--- src/rtl/instruction_fetch_queue.sv ---
// instruction_fetch_queue: fetch stage for the BeeF core.
// A registered fetch pc drives a 1-cycle-latency instruction ROM. Returning words and
// their addresses land in a DEPTH-entry prefetch FIFO, and the FIFO head is offered
// to decode through a valid/ready handshake. The stage also handles redirects
// (flush and restart), NOP substitution while a bracket search is active, and a
// one-cycle delay bubble.
// Optional feature: define IFQ_BYPASS_EN so that ROM data can reach the outputs in the
// same cycle it returns, but only while the FIFO is empty.
module instruction_fetch_queue #(
  parameter int              IW       = 9,
  parameter int              AW       = 16,
  parameter int              DEPTH    = 4,
  parameter logic [AW-1:0]   RESET_PC = '0,
  parameter logic [IW-1:0]   NOP      = '0
) (
  input  logic                       clk,
  input  logic                       reset,
  output logic [AW-1:0]              imem_addr,
  input  logic [IW-1:0]              imem_data,
  input  logic                       redirect,
  input  logic [AW-1:0]              redirect_pc,
  input  logic                       searching,
  input  logic                       delay,
  input  logic                       delayed_op,
  input  logic                       ready,
  output logic                       valid,
  output logic [IW-1:0]              instruction,
  output logic [AW-1:0]              inst_pc,
  output logic                       delay_op,
  output logic                       delayed,
  output logic [$clog2(DEPTH):0]     occupancy
);

  localparam int PW = $clog2(DEPTH);
  localparam int CW = PW + 1;

  logic [AW-1:0] fpc_q, fpc_d;
  logic          infl_q, infl_d;
  logic [AW-1:0] infl_addr_q, infl_addr_d;
  logic [PW-1:0] wr_ptr_q, wr_ptr_d;
  logic [PW-1:0] rd_ptr_q, rd_ptr_d;
  logic [CW-1:0] count_q, count_d;
  logic          delayed_q, delayed_d;
  logic          delay_op_q, delay_op_d;
  logic [IW-1:0] instr_mem_q [DEPTH];
  logic [IW-1:0] instr_mem_d [DEPTH];
  logic [AW-1:0] pc_mem_q [DEPTH];
  logic [AW-1:0] pc_mem_d [DEPTH];

  logic          fifo_empty;
  logic          bypass;
  logic          valid_int;
  logic [IW-1:0] head_instr;
  logic [AW-1:0] head_pc;
  logic          pop;
  logic          fifo_pop;
  logic          push;
  logic [CW-1:0] level;
  logic          issue;

  // Handshake decode: head selection, pop/push/issue qualification.
  always_comb begin
    fifo_empty = (count_q == '0);
    bypass     = 1'b0;
`ifdef IFQ_BYPASS_EN
    // Returning data is only shown directly when nothing older is queued and a
    // redirect is not throwing it away this cycle.
    bypass     = fifo_empty & infl_q & ~redirect;
`endif
    valid_int  = ~fifo_empty | bypass;
    head_instr = bypass ? imem_data   : instr_mem_q[rd_ptr_q];
    head_pc    = bypass ? infl_addr_q : pc_mem_q[rd_ptr_q];
    pop        = valid_int & ready & ~delayed_q & ~redirect;
    fifo_pop   = pop & ~bypass;
    // A bypassed word that is consumed in its arrival cycle never enters the FIFO.
    push       = infl_q & ~redirect & ~(bypass & pop);
    // Counting the in-flight request reserves its slot, so the FIFO cannot overflow.
    level      = count_q + CW'(infl_q);
    issue      = ~redirect & (level < CW'(DEPTH));
  end

  // Next-state computation for fetch pc, in-flight tracking, FIFO pointers and bubble.
  always_comb begin
    fpc_d       = fpc_q;
    infl_d      = issue;
    infl_addr_d = infl_addr_q;
    wr_ptr_d    = wr_ptr_q;
    rd_ptr_d    = rd_ptr_q;
    count_d     = count_q;
    delayed_d   = delay;
    delay_op_d  = delay ? delayed_op : delay_op_q;
    if (redirect) begin
      fpc_d    = redirect_pc;
      wr_ptr_d = '0;
      rd_ptr_d = '0;
      count_d  = '0;
    end else begin
      if (issue) begin
        fpc_d       = fpc_q + AW'(1);
        infl_addr_d = fpc_q;
      end
      if (push)     wr_ptr_d = wr_ptr_q + PW'(1);
      if (fifo_pop) rd_ptr_d = rd_ptr_q + PW'(1);
      count_d = count_q + CW'(push) - CW'(fifo_pop);
    end
  end

  // FIFO storage write port.
  always_comb begin
    instr_mem_d = instr_mem_q;
    pc_mem_d    = pc_mem_q;
    if (push) begin
      instr_mem_d[wr_ptr_q] = imem_data;
      pc_mem_d[wr_ptr_q]    = infl_addr_q;
    end
  end

  // Control state registers with synchronous reset.
  always_ff @(posedge clk) begin
    if (reset) begin
      fpc_q       <= RESET_PC;
      infl_q      <= 1'b0;
      infl_addr_q <= '0;
      wr_ptr_q    <= '0;
      rd_ptr_q    <= '0;
      count_q     <= '0;
      delayed_q   <= 1'b0;
      delay_op_q  <= 1'b0;
    end else begin
      fpc_q       <= fpc_d;
      infl_q      <= infl_d;
      infl_addr_q <= infl_addr_d;
      wr_ptr_q    <= wr_ptr_d;
      rd_ptr_q    <= rd_ptr_d;
      count_q     <= count_d;
      delayed_q   <= delayed_d;
      delay_op_q  <= delay_op_d;
    end
  end

  // FIFO storage; contents are qualified by count/pointers, so no reset is needed.
  always_ff @(posedge clk) begin
    instr_mem_q <= instr_mem_d;
    pc_mem_q    <= pc_mem_d;
  end

  // Output drive: NOP whenever nothing is valid, a search is active or a bubble is shown.
  always_comb begin
    imem_addr   = fpc_q;
    valid       = valid_int;
    instruction = (valid_int & ~searching & ~delayed_q) ? head_instr : NOP;
    inst_pc     = valid_int ? head_pc : '0;
    delayed     = delayed_q;
    delay_op    = delay_op_q;
    occupancy   = count_q;
  end

endmodule
--- config.mk ---
export PLATFORM = asap7
export DESIGN_NAME = instruction_fetch_queue
export DESIGN_NICKNAME = d
export VERILOG_FILES = /design/src/rtl/instruction_fetch_queue.sv
export SDC_FILE = /design/constraint.sdc
export NUM_CORES = 1
export LEC_CHECK = 0
export BUFFER_PORTS_ARGS = -buffer_cell BUFx2_ASAP7_75t_R
export CORE_ASPECT_RATIO = 1.1
export CORE_MARGIN = 2.5
export CORE_UTILIZATION = 31
export CORNER = BC
export CTS_CLUSTER_SIZE = 25
export DETAILED_ROUTE_END_ITERATION = 7
export HOLD_SLACK_MARGIN = 12.0
export PLACE_DENSITY = 0.51
export SYNTH_ARGS = -nofsm -noshare
export SYNTH_HDL_FRONTEND = slang
export SYNTH_SLANG_ARGS = --single-unit
--- constraint.sdc ---
# times in ps, capacitances in fF
create_clock -name clk -period 510 [get_ports clk]
set_input_delay 25.5 -clock clk [delete_from_list [all_inputs] [get_ports clk]]
set_output_delay 25.5 -clock clk [all_outputs]
set_load 1 [all_outputs]
==> run metrics, run 1 <==
outcome=finished, final reports clean; Hold Path Depth=5; share of cells above drive strength 1=between 40% and 50%; IO Count=79; pre-CTS WS=211.5 ps; Cell variety after synth=31; total grt overflow=0; critical path peak fanout=26; Mapped Area=100.0 µm²; Slew @ Worst Pin=~240 ps; Clk Latency, worst-skew pair=63 ps; Core ar.=~320 µm²; # diodes=0; required time of the critical path=roughly 480 ps; all-layer global routing usage=under 10%; Area growth syn-to-layout=19.52%; post_cts resized=0; drt first pass iters=3; Hold Path Class=input port to flop; power density cells=10780 nW/µm²; critical path data arrival time=roughly 320 ps; Final Worst Setup Slack=164.1 ps; max_cap viols=0; CTS tree=built; Setup TNS=0 ps; Seq/Total Area, Yosys=41.39%; Post-Route Utilization=a little under two fifths; crit path time final=approximately 350 ps; critical path type=flop to output port; Slew HR=approximately 25%; Worst VDD drop=between 0.004 and 0.005 V; dpl hpwl=1.559 mm; Clk pin slew, worst setup/hold paths=between 10 and 15 ps; Most used DFF post-synth=DFFHQNx1; final setup fails=0; Yosys warning count=1; fin. max-slew vios=0; filler cell count=roughly 1600; RSZ-0062 raised after global routing=false; area share of the largest cell type after synthesis=41.39%; Mapped Cells=roughly 800; P_leak=approximately 0.077 µW; number of port buffers=78; Post-CTS Setup Inserts=0; FF-to-FF path depth=3; starting density of the core=31.47%; CTS max path bufs=2; Antenna Nets Post-Route=0; clk sinks=142; most common cell in the netlist=DFFHQNx1; asr flop ratio synth=0%; full die area=around 530 µm²; Routed WL=~2.4 mm; cell taking the most area after synthesis=DFFHQNx1; number of global-route vias before repair=approximately 6600; DP Cell Count=about 960; Final nets=968; Max Freq=approximately 2.9 GHz; Worst setup SP type=flop; Worst Setup End Kind=output port; Synth Area per Inst=about 0.12 µm²; DR WL/cell=about 2.2 µm; leading cell types by count after synthesis=142 x DFFHQNx1, 100 x INVx1, 96 x OA21x2; die height=23.84 µm; vias per std cell=between 6 and 7; routability cong.=0.5084; Die Wd=about 22 µm; Remaining DRCs=0; Synth area leaders=DFFHQNx1 41%, OA21x2 9.8%, OA211x2 8.2%, NAND2x1 7.8%, OR3x1 6.0%; FF+latch area=just over 40 µm²; total number of vias=roughly 7300; Non-Filler Instances=about 1100; H-tree depth=4; Clock Skew=4.391 ps; Rows=slightly below 70; DR iter-0 viols=between 100 and 150; footprint of the multi-input gates=49.62 µm²; Power, Total=around 1300 µW; internal reg-to-reg setup slack=224 ps; final hold vios=0; Final Cycle Share=between 60% and 70%; FF+latch count, synth=around 140; Synth Net Count=835; first-pass GRT wire length=3.604 mm; Num CTS Buffers=17; CTS root buf=BUFx4; largest net degree at the start of global routing=55
-- layout make-up --
| cell class | count | share of cell area, % |
|---|---|---|
| Sequential cell | 142 | 34.65 |
| Inverter | 100 | 3.659 |
| Clock inverter | 5 | 0.3659 |
| Clock buffer | 27 | 5.695 |
| Timing Repair Buffer | 175 | 10.77 |
| Tap cell | 138 | 3.366 |
| Multi-Input combinational cell | 499 | 41.50 |
-- state kept, by name, indices dropped and copies added (netlist names) --
name	count
delay_op	1
imem_addr	16
instr_mem_q	36
rd_ptr_q	2
infl_q	1
pc_mem_q	64
delayed	1
occupancy	3
wr_ptr_q	2
infl_addr_q	16
-- critical path: stages, from the launching register on --
cell	delay [ps]
DFFHQNx1	85
INVx1	79
OA211x2	58
OA21x2	17
BUFx2	14
-- per-stage QoR --
step | cell area, µm² | hold slack, ps
after floorplan | 100.0 | 27.84
after global routing | 119.6 | 13.08
after global placement | 105.5 | 41.11
after CTS | 119.6 | 13.29
after detailed placement | 105.5 | 41.64
final | 119.6 | 15.88
-- final timing paths --
path                                           startpoint                         to
worst max-delay path             rd_ptr_q[1]$_SDFFE_PP0P_                inst_pc[12]
worst min-delay path                       redirect_pc[3]  imem_addr[3]$_SDFFE_PP0P_
worst max register to register   wr_ptr_q[1]$_SDFFE_PP0P_     pc_mem_q[22]$_DFFE_PP_
worst min register to register  instr_mem_q[19]$_DFFE_PP_  instr_mem_q[19]$_DFFE_PP_
-- per-layer routing --
metal,GRT usage (%),vias up,routed length (µm)
M2,12.30,3983,1020
M5,1.394,0,65
M4,2.043,56,170
M3,10.47,272,1100
M7,0,-,0
M1,-,2971,-
M6,0,0,0
-- kinds of logic (layout without fill, tap and decap cells) --
kind of cell | count (synthesis) | count (layout) | share of synthesized area, %
AOI/OAI and AO/OA | 228 | 228 | 24.66
adders and majority gates | 1 | 1 | 0.2041
xor gates and xnor gates | 8 | 8 | 1.283
buffers and inverters | 161 | 307 | 9.007
DFF | 142 | 142 | 41.39
and+or+nand+nor | 262 | 262 | 23.45
-- power by group --
part           switching, µW  leakage [µW]  internal (µW)  total [µW]
sequential              30.5        0.0221            491         521
clock                    184       0.00705            391         575
combinational           78.9        0.0478            113         192
total                    294        0.0769            995        1290
-- placed cells by master (no fill, tap or decap), types with 2 or more instances in the layout --
cell type	instances
AND2x2	31
AND3x1	14
AND4x1	6
AND5x1	3
AO21x1	40
AO221x1	3
AO32x1	2
AOI21x1	5
BUFx10	16
BUFx12	3
BUFx2	171
BUFx24	6
BUFx3	3
DFFHQNx1	141
INVx1	100
INVx3	3
NAND2x1	89
NOR2x1	29
NOR3x1	2
OA211x2	70
OA21x2	96
OA31x2	3
OAI21x1	5
OR2x2	5
OR3x1	69
OR4x1	13
XNOR2x2	7
-- repair_timing --
| action | CTS | global route |
|---|---|---|
| hold buffers | 93 | 0 |
| hold endpoints to repair | 57 | 0 |
| endpoints found under the setup margin | 0 | 0 |
Note: power is estimated with default switching activity, not from simulation.
==> inputs of run 2 (changes only) <==
--- a/config.mk
+++ b/config.mk
@@ -13,7 +13,7 @@
 export CTS_CLUSTER_SIZE = 25
 export DETAILED_ROUTE_END_ITERATION = 7
 export HOLD_SLACK_MARGIN = 12.0
-export PLACE_DENSITY = 0.51
+export PLACE_DENSITY = 0.53
 export SYNTH_ARGS = -nofsm -noshare
 export SYNTH_HDL_FRONTEND = slang
 export SYNTH_SLANG_ARGS = --single-unit
==> constraint.sdc (replaced) <==
# times in ps, capacitances in fF
create_clock -name clk -period 280 [get_ports clk]
set_input_delay 14 -clock clk [delete_from_list [all_inputs] [get_ports clk]]
set_output_delay 14 -clock clk [all_outputs]
set_load 1 [all_outputs]
==> run metrics, run 2 (synthesized netlist as in run 1, its figures left out) <==
outcome=finished, final reports clean; worst r2r src=infl_q$_SDFF_PP0_; die height=23.84 µm (unchanged); Worst setup SP type=flop; Antenna Nets Post-Route=0 (unchanged); RSZ-0062 raised after global routing=false; DP Cell Count=972 (+1.1%); Min-Delay Endpoint=instr_mem_q[35]$_DFFE_PP_; # diodes=0 (unchanged); Hold Path Class=input port to flop; CTS tree=built; Final nets=1013 (+4.6%); Clk pin slew, worst setup/hold paths=13 ps (about the same); first-pass GRT wire length=3.700 mm (+2.7%); Crit path max-delay family=simple AND/OR/NAND/NOR gates; crit-path cells=AND3x1 > INVx1 > BUFx3 > AND3x2 > OA21x2 > BUFx2; Comb pwr share=16.8% (+1.9 points); H-tree depth=4 (unchanged); WP buf/inv=3 (+1); drt first pass iters=3 (unchanged); Net Switching=537.6 µW (+83%); P_leak=0.07796 µW (+1.3%); commonest non-fill, non-tap cell in the layout=BUFx2; all-layer global routing usage=5.501% (+0.11 points); most frequent cells in the layout=205 x BUFx2, 141 x DFFHQNx1, 100 x INVx1; CTS max path bufs=2 (unchanged); Max Freq=between 3 and 4 GHz; Non-Filler Instances=1130 (+4.1%); starting density of the core=31.47% (unchanged); Slew HR=56.35% (+31 points); filler cell count=1574 (+1.2%); Clock Power Share=39.4% (-5.2 points); Internal=1629 µW (+64%); final setup fails=0 (unchanged); Seq pwr share=43.8% (+3.3 points); critical path data arrival time=253 ps (-68 ps); CTS root buf=BUFx4; final hold vios=0 (unchanged); Post-CTS Setup Inserts=0 (unchanged); number of port buffers=78 (unchanged); clk sinks=142 (unchanged); r2r endpoint=imem_addr[0]$_SDFFE_PP0P_; power density cells=17800 nW/µm² (+65%); IO Count=79 (unchanged); Hold Slack=15.77 ps (-0.1072 ps); top flop regs=pc_mem_q x64, instr_mem_q x36; Area growth syn-to-layout=21.70%; Worst VDD drop=0.004939 V (+11%); max reg flops=64 (unchanged); Slew @ Worst Pin=139.7 ps (-99.29 ps); number of global-route vias before repair=6960 (+4.9%); vias per std cell=6.610 (-1.4%); crit path time final=about 270 ps; Clk Latency, worst-skew pair=62 ps (about the same); Routed WL=2.355 mm (about the same); DR WL/cell=2.084 µm (-3.9%); crit path max-delay cell type=DFFHQNx1; Die Wd=22.13 µm (unchanged); total grt overflow=0 (unchanged); hold_sp=imem_data[8]; fin. max-slew vios=0 (unchanged); share of cells above drive strength 1=47.08% (+2.6 points); CP max stage delay=52 ps (-34 ps); Remaining DRCs=0 (unchanged); full die area=527.5 µm² (unchanged); Final Cycle Share=between 90% and 100%; largest reg by FF count=pc_mem_q; Num CTS Buffers=17 (unchanged); required time of the critical path=266 ps (-218 ps); Worst Setup End Kind=output port; critical path peak fanout=18 (-31%); routability cong.=0.5095 (+0.22%); total number of vias=7469 (+2.6%); Hold Path Depth=6 (+1); largest net degree at the start of global routing=65 (+18%); Core ar.=317.9 µm² (unchanged); Rows=69 (unchanged); FF-to-FF path depth=6 (+3); dpl hpwl=1.535 mm (-1.6%); internal reg-to-reg setup slack=60 ps (-164 ps); Setup TNS=0 ps (unchanged); max_cap viols=0 (unchanged); DR iter-0 viols=125 (-13%); critical path type=flop to output port; switch share=24.81% (+2.0 points); Clock Skew=4.081 ps (-0.3098 ps)
-- run 2: power groups by stage --
stage / registers (µW) / logic [µW] / clock network [µW]
floorplan: 964 / 275 / 0
global placement: 971 / 319 / 0
detailed placement: 970 / 320 / 0
CTS: 949 / 366 / 865
global route: 953 / 385 / 889
finish: 949 / 364 / 854
-- run 2: area by class of cell --
cell class / instances / area, µm² / share of cell area [%]
clock buffer: 23 / 4.943 / 4.060
clock inverter: 8 / 0.9769 / 0.8024
inverter: 100 / 4.374 / 3.593
sequential: 142 / 41.42 / 34.02
multi-input combinational: 499 / 49.63 / 40.77
timing repair buffer: 220 / 16.37 / 13.45
tap: 138 / 4.024 / 3.305
-- run 2: how the worst max path moves through the flow --
stage	end	cells after the start	startpoint	slack (ps)
floorplan	occupancy[2]$_SDFF_PP0_	9	occupancy[1]$_SDFF_PP0_	46
global placement	occupancy[2]$_SDFF_PP0_	8	occupancy[1]$_SDFF_PP0_	57
detailed placement	occupancy[2]$_SDFF_PP0_	8	occupancy[1]$_SDFF_PP0_	55
CTS	instruction[1]	6	occupancy[1]$_SDFF_PP0_	8
global route	instruction[1]	6	occupancy[1]$_SDFF_PP0_	0.06
finish	instruction[1]	6	occupancy[1]$_SDFF_PP0_	13
-- run 2: repair_timing --
| action | in CTS | in global routing |
|---|---|---|
| setup endpoints to repair | 9 | 0 |
| gates resized for setup | 1 | 0 |
| endpoints found under the hold margin | 59 | 0 |
| hold buffers | 127 | 0 |
-- run 2: worst min-delay path, cell delays in order --
cell    delay, ps
BUFx2          10
BUFx2          12
BUFx2          12
BUFx2          12
BUFx2          15
AO21x1         16
-- run 2: metrics by stage --
step / cell area, µm² / util [%] / setup WS (ps) / power, µW
final: 121.7 / 38.30 / 13.30 / 2166
after global routing: 121.7 / 38.30 / 0.06167 / 2228
after CTS: 121.7 / 38.30 / 7.727 / 2179
after detailed placement: 106.6 / 33.52 / 55.06 / 1290
after global placement: 106.6 / 33.52 / 56.66 / 1290
after floorplan: 100.0 / - / 46.16 / 1239
-- run 2: layer usage --
metal  vias up  global-route usage, %  part of all wire [%]  routed length [µm]
M7           -                      0                     0                   0
M6           0                      0                     0                   0
M5           0                  1.394                   2.7                  63
M4          57                  1.821                   6.2                 145
M3         266                  10.84                    48                1121
M2        4086                  12.64                    44                1025
M1        3060                      -                     -                   -
==> inputs of run 3 (changes only) <==
--- a/config.mk
+++ b/config.mk
@@ -14,6 +14,7 @@
 export DETAILED_ROUTE_END_ITERATION = 7
 export HOLD_SLACK_MARGIN = 12.0
 export PLACE_DENSITY = 0.53
+export RECOVER_POWER = 100
 export SYNTH_ARGS = -nofsm -noshare
 export SYNTH_HDL_FRONTEND = slang
 export SYNTH_SLANG_ARGS = --single-unit
==> run metrics, run 3 (synthesized netlist as in run 1, its figures left out) <==
outcome=finished, final reports clean; Post-CTS Setup Inserts=0 (unchanged); dpl hpwl=1.535 mm (unchanged); total number of vias=7474 (+0.067%); # diodes=0 (unchanged); Worst setup SP type=flop; Post-Route Utilization=38.25% (-0.050 points); total grt overflow=0 (unchanged); DR iter-0 viols=127 (+1.6%); full die area=527.5 µm² (unchanged); CTS max path bufs=2 (unchanged); Clk Latency, worst-skew pair=62 ps (about the same); Setup TNS=0 ps (unchanged); vias per std cell=6.614 (about the same); Final nets=1013 (unchanged); Antenna Nets Post-Route=0 (unchanged); Non-Filler Instances=1130 (unchanged); Clk pin slew, worst setup/hold paths=13 ps (about the same); Clock Skew=4.088 ps (+0.007060 ps); CTS tree=built; power density cells=17820 nW/µm² (+0.13%); Hold Path Class=input port to flop; number of global-route vias before repair=6960 (unchanged); Comb pwr share=16.8% (about the same); Slew HR=56.30% (about the same); H-tree depth=4 (unchanged); final hold vios=0 (unchanged); Slew @ Worst Pin=139.8 ps (+0.1460 ps); pre-CTS WS=55.06 ps (unchanged); Seq pwr share=43.8% (about the same); IO Count=79 (unchanged); Final Cycle Share=95.24% (about the same); final setup fails=0 (unchanged); Worst VDD drop=0.004938 V (about the same); Max Freq=3.750 GHz (about the same); Core ar.=317.9 µm² (unchanged); crit path time final=266.7 ps (-0.03140 ps); max_cap viols=0 (unchanged); critical path peak fanout=18 (unchanged); Clock Power Share=39.4% (about the same); top flop regs=pc_mem_q x64, instr_mem_q x36; switch share=24.82% (about the same); fin. max-slew vios=0 (unchanged); Worst Setup End Kind=output port; Num CTS Buffers=17 (unchanged); max reg flops=64 (unchanged); clk sinks=142 (unchanged); number of port buffers=78 (unchanged); Net Switching=537.6 µW (about the same); Area growth syn-to-layout=21.54%; die height=23.84 µm (unchanged); drt first pass iters=4 (+1); first-pass GRT wire length=3.700 mm (unchanged); RSZ-0062 raised after global routing=false; largest net degree at the start of global routing=65 (unchanged); all-layer global routing usage=5.501% (unchanged); commonest non-fill, non-tap cell in the layout=BUFx2; Die Wd=22.13 µm (unchanged); Final Worst Setup Slack=13.33 ps (+0.03140 ps); routability cong.=0.5095 (unchanged); Internal=1629 µW (about the same); starting density of the core=31.47% (unchanged); most frequent cells in the layout=212 x BUFx2, 141 x DFFHQNx1, 100 x INVx1; largest reg by FF count=pc_mem_q; Remaining DRCs=0 (unchanged); CTS root buf=BUFx4; critical path data arrival time=253 ps (about the same); required time of the critical path=266 ps (about the same); Routed WL=2.364 mm (+0.38%); share of cells above drive strength 1=47.08% (unchanged); DP Cell Count=972 (unchanged); critical path type=flop to output port; DR WL/cell=2.092 µm (+0.38%); Rows=69 (unchanged); P_leak=0.07759 µW (-0.48%)
-- run 3: cell types whose count changed in the layout (fill, tap and decap cells not counted) --
| cell | change |
|---|---|
| BUFx2 | +7 |
| BUFx3 | -6 |
| BUFx6f | -1 |
-- run 3: what timing repair did --
item / CTS / global route
hold buffers: 127 / 0
gates resized for setup: 1 / 0
endpoints found under the setup margin: 9 / 0
hold endpoints to repair: 59 / 0
-- run 3: final cells by class --
cell class                 count  area [µm²]
multi-input combinational    499       49.63
clock buffer                  23       4.943
inverter                     100       4.374
timing repair buffer         220       16.21
sequential                   142       41.42
tap                          138       4.024
clock inverter                 8      0.9769
fill                        1579       196.3
-- run 3: routing by layer --
metal / routed length, µm / global-route usage, % / share of wire [%] / vias to the layer above
M1: - / - / - / 3060
M2: 1030 / 12.64 / 44 / 4096
M3: 1126 / 10.84 / 48 / 261
M4: 144 / 1.821 / 6.1 / 57
M5: 63 / 1.394 / 2.7 / 0
M6: 0 / 0 / 0 / 0
M7: 0 / 0 / 0 / -
-- run 3: worst max-delay path, cell delays in order, from the launching register on --
cell	delay, ps
DFFHQNx1	52
AND3x1	23
INVx1	13
BUFx3	26
AND3x2	36
OA21x2	20
BUFx2	13
-- run 3: path summary, 6_finish.rpt --
check,start,end,slack [ps],cells past startpoint
worst min register to register,instr_mem_q[21]$_DFFE_PP_,instr_mem_q[21]$_DFFE_PP_,45,2
worst max register to register,infl_q$_SDFF_PP0_,imem_addr[0]$_SDFFE_PP0P_,42,6
worst max-delay path,occupancy[1]$_SDFF_PP0_,instruction[1],13,6
worst min-delay path,imem_data[8],instr_mem_q[35]$_DFFE_PP_,16,6
-- run 3: metrics by stage --
step | hold WS [ps] | power (µW) | area (µm²)
2_1_floorplan | 16.34 | 1239 | 100.0
3_3_place_gp | 30.03 | 1290 | 106.6
3_5_place_dp | 29.81 | 1290 | 106.6
4_1_cts | 12.17 | 2179 | 121.7
5_1_grt | 14.44 | 2227 | 121.6
6_report | 15.72 | 2166 | 121.6
-- run 3: power groups by stage --
stage | clock network (µW) | registers, µW | logic, µW
3_3_place_gp | 0 | 971 | 319
5_1_grt | 889 | 953 | 385
4_1_cts | 865 | 949 | 366
6_report | 854 | 949 | 363
2_1_floorplan | 0 | 964 | 275
3_5_place_dp | 0 | 970 | 320
